$ cat config.mk
export PLATFORM = asap7
export DESIGN_NAME = tdm_scan_mux
export DESIGN_NICKNAME = d
export VERILOG_FILES = /design/src/rtl/tdm_scan_mux_pkg.sv /design/src/rtl/tdm_scan_mux_find.sv /design/src/rtl/tdm_scan_mux.sv
export SDC_FILE = /design/constraint.sdc
export NUM_CORES = 1
export LEC_CHECK = 0
export ABC_AREA = 1
export BUFFER_PORTS_ARGS = -buffer_cell BUFx2_ASAP7_75t_R
export CORE_ASPECT_RATIO = 1.4
export CORE_MARGIN = 1
export CORE_UTILIZATION = 30
export CORNER = WC
export DETAILED_ROUTE_END_ITERATION = 8
export PLACE_DENSITY = 0.59
export SKIP_CTS_REPAIR_TIMING = 1
export SLEW_MARGIN = 15
export SYNTH_ARGS = -nofsm -noshare
export SYNTH_HDL_FRONTEND = slang
export SYNTH_HIERARCHICAL = 1
export SYNTH_MINIMUM_KEEP_SIZE = 0
export SYNTH_SLANG_ARGS = --single-unit
$ cat constraint.sdc
# times in ps, capacitances in fF
create_clock -name clk -period 1492 [get_ports clk]
set_input_delay 298.4 -clock clk [delete_from_list [all_inputs] [get_ports clk]]
set_output_delay 298.4 -clock clk [all_outputs]
set_load 2 [all_outputs]
$ cat src/rtl/tdm_scan_mux_pkg.sv
// Shared types for the time-division scan multiplexer.
// Mode and FSM encodings are reused by the top and by any wrappers.
package tdm_scan_mux_pkg;

    typedef enum logic {
        MODE_MANUAL = 1'b0,
        MODE_SCAN   = 1'b1
    } mode_e;

    typedef enum logic {
        ST_EMPTY = 1'b0,
        ST_FULL  = 1'b1
    } state_e;

    localparam int N_CH_DEF  = 16;
    localparam int WIDTH_DEF = 8;

    // Circular successor of a channel index inside an n-channel ring.
    function automatic int unsigned ring_next(
        input int unsigned cur,
        input int unsigned n
    );
        return (cur + 1 >= n) ? 0 : cur + 1;
    endfunction

endpackage

$ cat src/rtl/tdm_scan_mux_find.sv
// Circular first-set search over a request mask, starting at a pointer.
// Rotate so start sits at bit 0, priority-encode, then rotate back.
module rr_find_next #(
    parameter int N_CH  = 16,
    parameter int SEL_W = $clog2(N_CH)
) (
    input  logic [N_CH-1:0]  mask,
    input  logic [SEL_W-1:0] start,
    output logic             found,
    output logic [SEL_W-1:0] idx
);

    localparam logic [SEL_W:0] N_W = (SEL_W + 1)'(N_CH);

    logic [N_CH-1:0]  rot;
    logic [SEL_W:0]   base;
    logic [SEL_W:0]   pos;
    logic [SEL_W:0]   sum;
    logic [SEL_W-1:0] off;

    always_comb begin
        base = {1'b0, start};
        if (base >= N_W) begin
            base = '0;
        end

        rot = '0;
        pos = '0;
        for (int i = 0; i < N_CH; i++) begin
            pos = base + (SEL_W + 1)'(i);
            if (pos >= N_W) begin
                pos = pos - N_W;
            end
            rot[i] = mask[pos[SEL_W-1:0]];
        end

        // Lowest set bit of the rotated mask wins.
        off = '0;
        for (int i = N_CH - 1; i >= 0; i--) begin
            if (rot[i]) begin
                off = SEL_W'(i);
            end
        end

        found = |rot;

        sum = base + {1'b0, off};
        if (sum >= N_W) begin
            sum = sum - N_W;
        end
        idx = sum[SEL_W-1:0];
    end

endmodule

$ cat src/rtl/tdm_scan_mux.sv
// Registered N:1 channel mux with manual select or round-robin scan,
// presenting the chosen word and its index on a valid/ready port.
module tdm_scan_mux
    import tdm_scan_mux_pkg::*;
#(
    parameter  int N_CH  = 16,
    parameter  int WIDTH = 8,
    localparam int SEL_W = $clog2(N_CH)
) (
    input  logic                  clk,
    input  logic                  rst_n,
    input  logic [N_CH*WIDTH-1:0] ch_data,
    input  logic [N_CH-1:0]       ch_en,
    input  logic                  mode,
    input  logic [SEL_W-1:0]      man_sel,
    output logic [WIDTH-1:0]      out_data,
    output logic [SEL_W-1:0]      out_ch,
    output logic                  out_valid,
    input  logic                  out_ready
);

    localparam logic [SEL_W:0]   N_W   = (SEL_W + 1)'(N_CH);
    localparam logic [SEL_W-1:0] LAST  = SEL_W'(N_CH - 1);

    state_e           state_q;
    state_e           state_d;
    logic [SEL_W-1:0] ptr_q;
    logic [SEL_W-1:0] ptr_nxt;

    logic             scan_found;
    logic [SEL_W-1:0] scan_idx;
    logic             man_ok;
    logic             is_scan;

    logic             load;
    logic             cand_ok;
    logic [SEL_W-1:0] cand_ch;
    logic [WIDTH-1:0] cand_data;

    rr_find_next #(
        .N_CH  (N_CH),
        .SEL_W (SEL_W)
    ) u_find (
        .mask  (ch_en),
        .start (ptr_q),
        .found (scan_found),
        .idx   (scan_idx)
    );

    assign is_scan = (mode == MODE_SCAN);

    always_comb begin
        man_ok = 1'b0;
        if ({1'b0, man_sel} < N_W) begin
            man_ok = ch_en[man_sel];
        end
    end

    always_comb begin
        cand_ok = man_ok;
        cand_ch = man_sel;
        if (is_scan) begin
            cand_ok = scan_found;
            cand_ch = scan_idx;
        end
    end

    assign cand_data = ch_data[int'(cand_ch)*WIDTH +: WIDTH];
    assign ptr_nxt   = (cand_ch == LAST) ? '0 : cand_ch + 1'b1;

    // A held beat is replaced only when it is accepted or when empty.
    always_comb begin
        state_d = state_q;
        load    = (state_q == ST_EMPTY) || out_ready;
        if (load) begin
            state_d = cand_ok ? ST_FULL : ST_EMPTY;
        end
    end

    always_ff @(posedge clk) begin
        if (!rst_n) begin
            state_q <= ST_EMPTY;
        end else begin
            state_q <= state_d;
        end
    end

    always_ff @(posedge clk) begin
        if (!rst_n) begin
            out_data <= '0;
            out_ch   <= '0;
            ptr_q    <= '0;
        end else if (load && cand_ok) begin
            out_data <= cand_data;
            out_ch   <= cand_ch;
            if (is_scan) begin
                ptr_q <= ptr_nxt;
            end
        end
    end

    assign out_valid = (state_q == ST_FULL);

endmodule

Word-level counts from Yosys, hierarchy flattened. Cells that the tools add are included.

Add/subtract/negate cells: 34. Equality and inequality tests: 1. $lt $le $gt $ge: 34. Bitwise logic cells: 1. Shift operators: 1. Reductions and logical operators: 4. Muxes and demuxes: 71.

Operator list (number): two-way mux 4 bit (35); variable part select 128 x 8 -> 8 bit (1); less-than comparator 4 x 5 -> 1 bit (second input constant) (17); greater-or-equal comparator 5 bit (second input constant) (16); binary-select mux 1 bit (select 4 bit) (17); subtractor 4 x 1 -> 4 bit (second input constant) (17); adder 4 x 4 -> 5 bit (second input constant) (8); adder 4 x 3 -> 5 bit (second input constant) (4); two-way mux 1 bit (19); OR reduction 16 bit (1); adder 4 x 2 -> 5 bit (second input constant) (2); adder 4 x 1 -> 5 bit (second input constant) (1); adder 4 x 4 -> 5 bit (1); greater-or-equal comparator 4 x 5 -> 1 bit (second input constant) (1); adder 4 x 1 -> 4 bit (second input constant) (1); equality test 4 bit (second input constant) (1); AND reduction 2 bit (1); logical AND 1 bit (1); logical OR 1 bit (1); NOT 1 bit (1).

Word-level logic and storage cells: 150. Register bits: 17. Output and inout bits: 13. Bits of input ports: 152.

Longest topological paths before layout. Gate-level depths: netlist of the first run.

Word-level depth: 27. Mapped depth: 29. Mapped depth without buffers: 27.

Modules after synthesis. Netlist of the first run, hierarchy kept.

By module, submodules not included: tdm_scan_mux (area each 59.122 um^2, cells an instance 584, seq. area each 4.957 um^2, instances 1); rr_find_next (area each 25.880 um^2, cells an instance 252, seq. area each 0.000 um^2, instances 1).

Worst setup path before layout of the first run. Ideal clock, no wire load.

Path kind: input-to-reg. From: input ch_en[7]. To: register ptr_q[3]. Arrival time: 991.0 ps. Cell stages on the path: 23. Slack: 472.4 ps. Setup time: 28.6 ps. Data required time: 1463.4 ps. Cell sequence: AND2x2 > AO21x1 > AND2x2 > OR3x1 > NAND2x1 > INVx1 > OAI21x1 > AND2x4 > AND2x4 > INVx3 > NOR2x1 > XOR2x2 > AOI21x1 > NAND2x1 > OAI21x1 > XOR2x1 > NAND2x1 > OA21x2 > BUFx4 > INVx2 > AO21x1 > AND3x1 > OA21x2.

Cells in the longest elaborated chain, start to end: 24. Elaborated cells on any way between the ends: 62. Those cells by class: add/sub (3); order compare (1); eq/ne (1); mux (54); reduce/logical (3).

Ends and longest elaborated chain: start: declaration (line tdm_scan_mux.sv:13) `input logic [N_CH-1:0] ch_en,`; binary-select mux 1 bit (select 4 bit) (line tdm_scan_mux_find.sv:34) `rot[i] = mask[pos[SEL_W-1:0]];`; two-way mux 1 bit (implied by the code) (line tdm_scan_mux_find.sv:34); two-way mux 4 bit (15 in a row) (line tdm_scan_mux_find.sv:40) `if (rot[i]) begin`; two-way mux 4 bit (*) (line tdm_scan_mux_find.sv:40); adder 4 x 4 -> 5 bit (*) (line tdm_scan_mux_find.sv:47) `sum = base + {1'b0, off};`; subtractor 4 x 1 -> 4 bit / greater-or-equal comparator 5 bit (equally long branches) (line tdm_scan_mux_find.sv:49, tdm_scan_mux_find.sv:48); two-way mux 4 bit (*) (line tdm_scan_mux_find.sv:48) `if (sum >= N_W) begin`; via scan_idx[3] (line tdm_scan_mux.sv:31) `logic [SEL_W-1:0] scan_idx;`; two-way mux 4 bit (*) (line tdm_scan_mux.sv:62) `if (is_scan) begin`; adder 4 x 1 -> 4 bit / equality test 4 bit (equally long branches) (line tdm_scan_mux.sv:69) `assign ptr_nxt = (cand_ch == LAST) ? '0 : cand_ch + 1'b1;`; two-way mux 4 bit (*) (line tdm_scan_mux.sv:69); end signal: assignment (line tdm_scan_mux.sv:97) `ptr_q <= ptr_nxt;`; end: declaration (line tdm_scan_mux.sv:27) `logic [SEL_W-1:0] ptr_q;`.

Mark *: on every way through the listed nets, which the timed path passes. The rest lies on a longest branch. The select of a mux whose other input is x is not followed. A chain may end at the register's enable or synchronous reset.

Worst setup path in the final report of the first run.
From: register ptr_q[1]. To: register out_data[6].

Cells in the longest elaborated chain, start to end: 26. Elaborated cells on any way between the ends: 120. Those cells by class: add/sub (33); order compare (17); shift (1); mux (67); reduce/logical (2).

Ends and longest elaborated chain: adder 4 x 4 -> 5 bit (line tdm_scan_mux_find.sv:30) `pos = base + (SEL_W + 1)'(i);`; subtractor 4 x 1 -> 4 bit / greater-or-equal comparator 5 bit (equally long branches) (line tdm_scan_mux_find.sv:32, tdm_scan_mux_find.sv:31); two-way mux 4 bit (line tdm_scan_mux_find.sv:31) `if (pos >= N_W) begin`; binary-select mux 1 bit (select 4 bit) (line tdm_scan_mux_find.sv:34); two-way mux 1 bit (implied by the code) (line tdm_scan_mux_find.sv:34); two-way mux 4 bit (16 in a row) (line tdm_scan_mux_find.sv:40); adder 4 x 4 -> 5 bit (*) (line tdm_scan_mux_find.sv:47); subtractor 4 x 1 -> 4 bit / greater-or-equal comparator 5 bit (equally long branches) (line tdm_scan_mux_find.sv:49, tdm_scan_mux_find.sv:48); two-way mux 4 bit (*) (line tdm_scan_mux_find.sv:48); via scan_idx[1] (line tdm_scan_mux.sv:31); two-way mux 4 bit (*) (line tdm_scan_mux.sv:62); variable part select 128 x 8 -> 8 bit (*) (line tdm_scan_mux.sv:68) `assign cand_data = ch_data[int'(cand_ch)*WIDTH +: WIDTH];`; end signal: assignment (line tdm_scan_mux.sv:94) `out_data <= cand_data;`; end: declaration (line tdm_scan_mux.sv:16) `output logic [WIDTH-1:0] out_data,`.

Marks and branches as above.

==> flow_summary.toml, run 1 <==
[die]
chipWidth_um = 16.23
design.portCount = 165
fp-row-count = 73
fp.coreArea_um2 = 278.9
design.die.area_um2 = 355.6
floorplan.initialDensity = 0.3048
die-height_um = 21.92

[global_routing]
pin_count_of_the_biggest_net_entering_global_routing = 66
gr-usage-all-layers = 0.07479
first_pass_grt_wire_length_um = 3470
grt_pass1_vias = 6773
grt-ovfl-total = 0

[pwr]
intPower_mw = 0.07580
leakagePower_nw = 1015
power.density_cell_area_nw_per_um2 = 1896
pwr-share-comb = 0.874
power.switching_fraction = 0.5747
irDropWorstVdd_v = 0.0007317
totalPowerFinal_mw = 0.1806
share_seq_of_total_power = 0.078
p_sw_mw = 0.1038
clock_power_share = 0.048

[synth]
ys_seq_area_frac = 0.05832
ys_dominant_reg_cell = "DFFHQNx1"
syn_inst = 836
synth_async_sr_flop_share = 0
synth_area_um2 = 85.00
synth_cell_types = 40
syn_area_per_cell_um2 = 0.1017
yosysWarnings = 33
synth-seq-cells = 17
syn_nets = 989

[sta]
worstMarginPinSlew_ps = 269.7
finalSetupTns_ps = 0
rsz_0062_raised_after_global_routing = "false"
final_critical_path_setup_slack_ps = 310.8
maxClockFrequency_mhz = 846.6
layout_min_cycle_time_ps = 1181
timing.final.hold_violations = 0
max_slew_margin = 0.1571
clock_skew_ps = 3.424
post-route-period-util = 0.7917
setup_viol = 0
number_of_slew_limit_violations_in_the_final_report = 0

[run_status]
outcome = "completed"

[setup_path]
worstSetupStartpointType = "flip-flop"
arrival_ps = 1236
critPathRequiredTime_ps = 1547
path_max_fanout = 28
critPathCaptureType = "flip-flop"
path_class = "flip-flop to flip-flop"

[detailed_routing]
sum_of_routed_wire_segments_on_m2_um = 795
drt_first_iter_violations = 96
viasPerCell = 6.289
num_vias = 6930
m3RoutedLength_um = 1123
drt_wl_total_um = 2197
post-route-drc-count = 0
wl_m4_um = 148
drt_pass1_iterations = 3
final_antenna_net_count = 0
avgRoutedWirePerCell_um = 1.994

[finish]
final_area_um2 = 95.25
mostFrequentLayoutCells = "AOI21x1, INVx1, BUFx2"
antenna-diode-count = 0
share_of_layout_cells_above_drive_strength_1 = 0.2918
leading_cell_type_in_the_layout_fill_and_taps_excluded = "AOI21x1"
number_of_nets_in_the_finished_design = 1110
area.growth.synth_to_final_pct = 12.06

[placed_design]
detailedPlacementHpwl_um = 1845
placement.cell_area_um2 = 94.10
placement.setup.worst_slack_ps = 263.1
portBuffers = 164
gpl.final_weighted_congestion = 0.5653

[clocking]
worst_setup_hold_path_clk_slew_ps = 31
htree_num_levels = 1
tritoncts.num_buffers = 3
root_buffer = "BUFx4"
cts_tree = "done"
clock_latency_ps = 74
numClockSinks = 17
clockBufferDepth = 2

[worst_hold_path]
hold_path_class = "flip-flop to flip-flop"

[job]
max_cap_violations = 0
==> Yosys cell counts (6+ instances only) <==
cell type,instances,area [um^2]
NAND2x2,6,0.8748
INVx2,7,0.4082
NOR2x2,16,2.333
AND2x2,29,2.537
NOR2x1,47,4.112
INVx1,183,8.004
OAI21x1,148,17.26
BUFx4f,15,1.750
DFFHQNx1,17,4.957
BUFx3,6,0.5249
AND3x1,6,0.5249
BUFx12f,7,1.837
OR3x1,6,0.5249
BUFx6f,19,2.770
AO21x1,11,0.9623
AOI21x1,197,22.98
NAND2x1,54,4.724
XOR2x2,11,1.764
OA21x2,9,0.9185
==> critical path, cell delays in order (launching register included) <==
cell,delay (ps)
DFFHQNx1,78
INVx1,42
BUFx2,95
XOR2x2,91
OAI21x1,46
NAND2x2,35
NOR2x2,23
OAI21x1,27
OAI21x1,33
AOI21x1,27
OAI21x1,19
AOI21x1,21
OAI21x1,19
AOI21x1,21
OAI21x1,22
NAND3x1,41
FAx1,88
NAND2x1,28
OAI21x1,62
BUFx3,134
OAI21x1,47
AOI21x1,29
OAI21x1,24
NAND2x1,31
NOR2x1,26
NOR2x2,21
==> layout make-up <==
cell class / instances / area [um^2]
Fill cell: 1511 / 183.6
Multi-Input combinational cell: 563 / 62.77
Timing Repair Buffer: 174 / 13.40
Inverter: 198 / 9.360
Sequential cell: 17 / 4.957
Tap cell: 146 / 4.257
Clock buffer: 4 / 0.5103
==> logic make-up (layout without fill, tap and decap cells) <==
logic type,count (synthesis),after routing,synth area share
DFF,17,17,0.05832
and+or+nand+nor,173,173,0.1990
xor gates and xnor gates,15,15,0.02847
adders and majority gates,1,1,0.002401
buffers and inverters,256,376,0.2033
AOI/OAI and AO/OA,374,374,0.5086
==> registers in the layout, summed over array words and instances (netlist names) <==
register   flops
out_data       8
out_valid      1
out_ch         4
ptr_q          4
==> metal layers <==
metal  vias to the layer above  global-route usage  share of wire
M6                           0                   0              0
M2                        3662              0.1594           0.36
M7                           -                   0              0
M3                         297              0.1617           0.51
M4                          84             0.01061          0.067
M1                        2887                   -              -
M5                           0             0.02853          0.058
==> through the flow <==
| stage | std cells | hold WS [ps] | util |
|---|---|---|---|
| 2_1_floorplan | 836 | 110.6 | - |
| 3_3_place_gp | 1096 | 103.3 | 0.3374 |
| 3_5_place_dp | 1096 | 102.9 | 0.3374 |
| 4_1_cts | 1100 | 104.0 | 0.3393 |
| 5_1_grt | 1102 | 108.7 | 0.3416 |
| 6_report | 1102 | 103.4 | 0.3416 |
==> final timing paths <==
path              cells after the start                   start                       end  slack, ps
setup / recovery                     25   ptr_q[1]$_SDFFE_PN0P_  out_data[6]$_SDFFE_PN0P_        311
hold / removal                        3  out_ch[0]$_SDFFE_PN0P_    out_ch[0]$_SDFFE_PN0P_        103
setup reg to reg                     25   ptr_q[1]$_SDFFE_PN0P_  out_data[6]$_SDFFE_PN0P_        311
hold reg to reg                       3  out_ch[0]$_SDFFE_PN0P_    out_ch[0]$_SDFFE_PN0P_        103
==> power groups by stage <==
stage / clock, mW / combinational (mW) / sequential, mW
after floorplan: 0 / 0.147 / 0.0145
after global placement: 0 / 0.157 / 0.0146
after detailed placement: 0 / 0.158 / 0.0146
after CTS: 0.00877 / 0.158 / 0.0142
after global routing: 0.00907 / 0.166 / 0.0142
final: 0.00862 / 0.158 / 0.0141
Note: power is estimated with default switching activity, not from simulation.
==> run 2: changes to the inputs <==
- clock period: 1492 -> 1215 ps (I/O delays scaled with it)
==> flow_summary.toml, run 2 (synthesis gave the netlist of run 1 again) <==
[pwr]
clock_power_share = 0.038
intPower_mw = 0.09109
irDropWorstVdd_v = 0.001262
power.switching_fraction = 0.5823
power.density_cell_area_nw_per_um2 = 2300
leakagePower_nw = 1025
pwr-share-comb = 0.883
p_sw_mw = 0.1284
totalPowerFinal_mw = 0.2205
share_seq_of_total_power = 0.079

[worst_hold_path]
hold_path_depth = 3
hold_path_class = "flip-flop to flip-flop"

[detailed_routing]
wl_m4_um = 132
post-route-drc-count = 0
avgRoutedWirePerCell_um = 2.001
viasPerCell = 6.315
num_vias = 7016
m3RoutedLength_um = 1163
final_antenna_net_count = 0
drt_wl_total_um = 2223
drt_pass1_iterations = 4
drt_first_iter_violations = 72
sum_of_routed_wire_segments_on_m2_um = 808

[finish]
area.growth.synth_to_final_pct = 12.80
mostFrequentLayoutCells = "AOI21x1, INVx1, BUFx2"
share_of_layout_cells_above_drive_strength_1 = 0.2984
leading_cell_type_in_the_layout_fill_and_taps_excluded = "AOI21x1"
final_core_util = 0.3438
num-fill-cells = 1490
top_reg_by_flops = "out_data"
antenna-diode-count = 0
number_of_nets_in_the_finished_design = 1119
reg.largest.list = "out_data x8, out_ch x4, ptr_q x4"
max_ffs_per_register = 8

[clocking]
clock_latency_ps = 74
htree_num_levels = 1
numClockSinks = 17
cts_tree = "done"
worst_setup_hold_path_clk_slew_ps = 31
clockBufferDepth = 2
root_buffer = "BUFx4"
tritoncts.num_buffers = 3

[global_routing]
first_pass_grt_wire_length_um = 3463
grt_pass1_vias = 6847
gr-usage-all-layers = 0.07542
grt-ovfl-total = 0
pin_count_of_the_biggest_net_entering_global_routing = 66

[setup_path]
path_max_fanout = 34
arrival_ps = 1160
path_class = "flip-flop to flip-flop"
critPathRequiredTime_ps = 1272
worst_r2r_path_depth = 27
critPathCaptureType = "flip-flop"
worstSetupStartpointType = "flip-flop"

[sta]
clock_skew_ps = 3.413
rsz_0062_raised_after_global_routing = "false"
layout_min_cycle_time_ps = 1103
hold-worst-slack_ps = 103.1
setup_viol = 0
post-route-period-util = 0.9078
number_of_slew_limit_violations_in_the_final_report = 0
timing.final.hold_violations = 0
worstMarginPinSlew_ps = 217.2
finalSetupTns_ps = 0
max_slew_margin = 0.3213
final_critical_path_setup_slack_ps = 112.0
maxClockFrequency_mhz = 906.6

[placed_design]
placement.setup.worst_slack_ps = 110.8
portBuffers = 164
gpl.final_weighted_congestion = 0.5670
detailedPlacementHpwl_um = 1895

[die]
fp-row-count = 73
floorplan.initialDensity = 0.3048
die-height_um = 21.92
design.die.area_um2 = 355.6
design.portCount = 165
fp.coreArea_um2 = 278.9
chipWidth_um = 16.23

[job]
max_cap_violations = 0

[run_status]
outcome = "completed"
-- run 2: cell types whose count changed in the layout (fill, tap and decap cells not counted), sizes merged --
cell  delta
BUF      +9
-- run 2: area by class of cell --
type	instances	area, um^2	share of cell area
Clock buffer	4	0.3791	0.003954
Inverter	198	9.360	0.09763
Multi-Input combinational cell	563	62.77	0.6547
Sequential cell	17	4.957	0.05170
Tap cell	146	4.257	0.04440
Timing Repair Buffer	183	14.16	0.1477
-- run 2: routing by layer --
metal | share of wire | up-vias | global-route usage
M7 | 0 | - | 0
M6 | 0 | 0 | 0
M5 | 0.053 | 2 | 0.02638
M4 | 0.059 | 86 | 0.01116
M3 | 0.52 | 306 | 0.1682
M2 | 0.36 | 3715 | 0.1562
M1 | - | 2907 | -
-- run 2: per-stage QoR --
| stage | area [um^2] | std cells |
|---|---|---|
| detailed placement | 94.86 | 1105 |
| finish | 95.88 | 1111 |
| global route | 95.88 | 1111 |
| global placement | 94.86 | 1105 |
| floorplan | 85.00 | 836 |
| CTS | 95.24 | 1109 |
-- run 2: final timing paths --
kind	start	slack, ps	endpoint
worst max-delay path	ptr_q[1]$_SDFFE_PN0P_	112	out_data[5]$_SDFFE_PN0P_
worst min-delay path	out_ch[0]$_SDFFE_PN0P_	103	out_ch[0]$_SDFFE_PN0P_
worst max register to register	ptr_q[1]$_SDFFE_PN0P_	112	out_data[5]$_SDFFE_PN0P_
worst min register to register	out_ch[0]$_SDFFE_PN0P_	103	out_ch[0]$_SDFFE_PN0P_
-- run 2: critical path: stages (launching register included) --
cell,delay [ps]
DFFHQNx1,78
INVx1,51
BUFx2,75
NAND2x2,41
NOR2x2,30
NOR2x2,38
INVx2,30
AOI21x1,31
OAI21x1,21
NAND2x1,34
OAI21x1,26
AOI21x1,23
OAI21x1,19
AOI21x1,21
OAI21x1,19
AOI21x1,21
OAI21x1,21
NAND3x1,42
FAx1,82
NAND2x1,26
OAI21x1,36
BUFx5,102
OAI21x1,46
AOI21x1,27
OAI21x1,25
NAND2x1,32
NOR2x1,26
NOR2x2,21
-- run 2: power by group through the flow --
| stage | Combinational (mW) | Sequential (mW) | Clock [mW] |
|---|---|---|---|
| after global routing | 0.205 | 0.0175 | 0.00905 |
| after CTS | 0.195 | 0.0174 | 0.00862 |
| after detailed placement | 0.195 | 0.0179 | 0 |
| after global placement | 0.194 | 0.0179 | 0 |
| after floorplan | 0.181 | 0.0178 | 0 |
| final | 0.195 | 0.0174 | 0.00842 |
==> run 3: changes to the inputs <==
- CORE_ASPECT_RATIO: 1.4 -> 1.5
==> flow_summary.toml, run 3 (synthesis gave the netlist of run 1 again) <==
[run_status]
outcome = "completed"

[clocking]
tritoncts.num_buffers = 3
cts_tree = "done"
clockBufferDepth = 2
root_buffer = "BUFx4"
clock_latency_ps = 75
htree_num_levels = 1
numClockSinks = 17
worst_setup_hold_path_clk_slew_ps = 34

[setup_path]
arrival_ps = 1143
timing.critical_path.slowest_stage_cell = "BUFx5"
worstSetupStartpointType = "flip-flop"
critPathCaptureType = "flip-flop"
path_max_fanout = 34
critical-path-max-stage-delay_ps = 111
critPathTopFamily = "compound AO/OA/AOI/OAI gates"
path_class = "flip-flop to flip-flop"
critical_path.n_buffers_inverters = 3
critPathRequiredTime_ps = 1269
critical_path.most_common_cell = "OAI21x1"

[finish]
share_of_layout_cells_above_drive_strength_1 = 0.2963
reg.largest.list = "out_data x8, out_ch x4, ptr_q x4"
area.growth.synth_to_final_pct = 12.62
final-instance-count-excl-fill = 1114
num-fill-cells = 1500
final_core_util = 0.3401
number_of_nets_in_the_finished_design = 1116
mostFrequentLayoutCells = "AOI21x1, INVx1, BUFx2"
antenna-diode-count = 0
max_ffs_per_register = 8
leading_cell_type_in_the_layout_fill_and_taps_excluded = "AOI21x1"
top_reg_by_flops = "out_data"

[detailed_routing]
avgRoutedWirePerCell_um = 2.083
viasPerCell = 6.199
drt_first_iter_violations = 81
final_antenna_net_count = 0
drt_pass1_iterations = 3
num_vias = 6906
post-route-drc-count = 0
drt_wl_total_um = 2321

[die]
fp.coreArea_um2 = 281.5
floorplan.initialDensity = 0.3020
chipWidth_um = 15.74
fp-row-count = 76
die-height_um = 22.62
design.die.area_um2 = 356.0
design.portCount = 165

[placed_design]
gpl.final_weighted_congestion = 0.5792
detailedPlacementHpwl_um = 1957
portBuffers = 164
numPlacedInstances = 1108

[sta]
layout_min_cycle_time_ps = 1088
rsz_0062_raised_after_global_routing = "false"
worstMarginPinSlew_ps = 247.3
clock_skew_ps = 4.051
post-route-period-util = 0.8958
hold-worst-slack_ps = 102.7
setup_viol = 0
number_of_slew_limit_violations_in_the_final_report = 0
maxClockFrequency_mhz = 918.8
finalSetupTns_ps = 0
timing.final.hold_violations = 0
max_slew_margin = 0.2273

[pwr]
pwr-share-comb = 0.873
leakagePower_nw = 1020
totalPowerFinal_mw = 0.2221
intPower_mw = 0.09253
clock_power_share = 0.049
power.switching_fraction = 0.5788
power.density_cell_area_nw_per_um2 = 2320
p_sw_mw = 0.1286
share_seq_of_total_power = 0.078
irDropWorstVdd_v = 0.001003

[global_routing]
grt_pass1_vias = 6771
gr-usage-all-layers = 0.07904
pin_count_of_the_biggest_net_entering_global_routing = 65
grt-ovfl-total = 0
first_pass_grt_wire_length_um = 3587

[worst_hold_path]
hold_path_class = "flip-flop to flip-flop"

[job]
max_cap_violations = 0
run 3: worst register-to-register path: cells and delay by family (launching register included):
family	cells	stage delay, ps
xor gates and xnor gates	1	90
AOI/OAI and AO/OA	13	383
DFF	1	78
buffers and inverters	3	229
adders and majority gates	1	85
and+or+nand+nor	7	203
run 3: layer usage:
layer / GRT usage / vias to the layer above / part of all wire / wire [um]
M1: - / 2899 / - / -
M2: 0.1581 / 3650 / 0.34 / 798
M3: 0.1843 / 301 / 0.54 / 1248
M4: 0.01524 / 56 / 0.079 / 184
M5: 0.02012 / 0 / 0.038 / 88
M6: 0 / 0 / 0 / 0
M7: 0 / - / 0 / 0
run 3: stage by stage:
| stage | setup WS (ps) | instance area [um^2] |
|---|---|---|
| final | 126.6 | 95.73 |
| after global routing | 74.39 | 95.73 |
| after CTS | 133.8 | 95.32 |
| after detailed placement | 116.2 | 94.81 |
| after global placement | 116.3 | 94.81 |
| after floorplan | 250.8 | 85.00 |
run 3: worst paths after layout:
check / from / cells after the start / end / slack (ps)
min: out_ch[3]$_SDFFE_PN0P_ / 3 / out_ch[3]$_SDFFE_PN0P_ / 103
min reg2reg: out_ch[3]$_SDFFE_PN0P_ / 3 / out_ch[3]$_SDFFE_PN0P_ / 103
max: ptr_q[1]$_SDFFE_PN0P_ / 25 / out_data[2]$_SDFFE_PN0P_ / 127
max reg2reg: ptr_q[1]$_SDFFE_PN0P_ / 25 / out_data[2]$_SDFFE_PN0P_ / 127
run 3: cell type report:
class,instances,area (um^2),area share
multi-input combinational,563,62.77,0.6557
clock buffer,4,0.5103,0.005330
tap,152,4.432,0.04630
sequential,17,4.957,0.05178
inverter,198,9.360,0.09778
timing repair buffer,180,13.71,0.1432
run 3: power groups by stage:
stage                     clock network [mW]  registers, mW  logic, mW
after detailed placement                   0         0.0179      0.195
final                                 0.0108         0.0174      0.194
after global placement                     0         0.0179      0.194
after global routing                  0.0113         0.0174      0.205
after floorplan                            0         0.0178      0.181
after CTS                             0.0110         0.0174      0.195
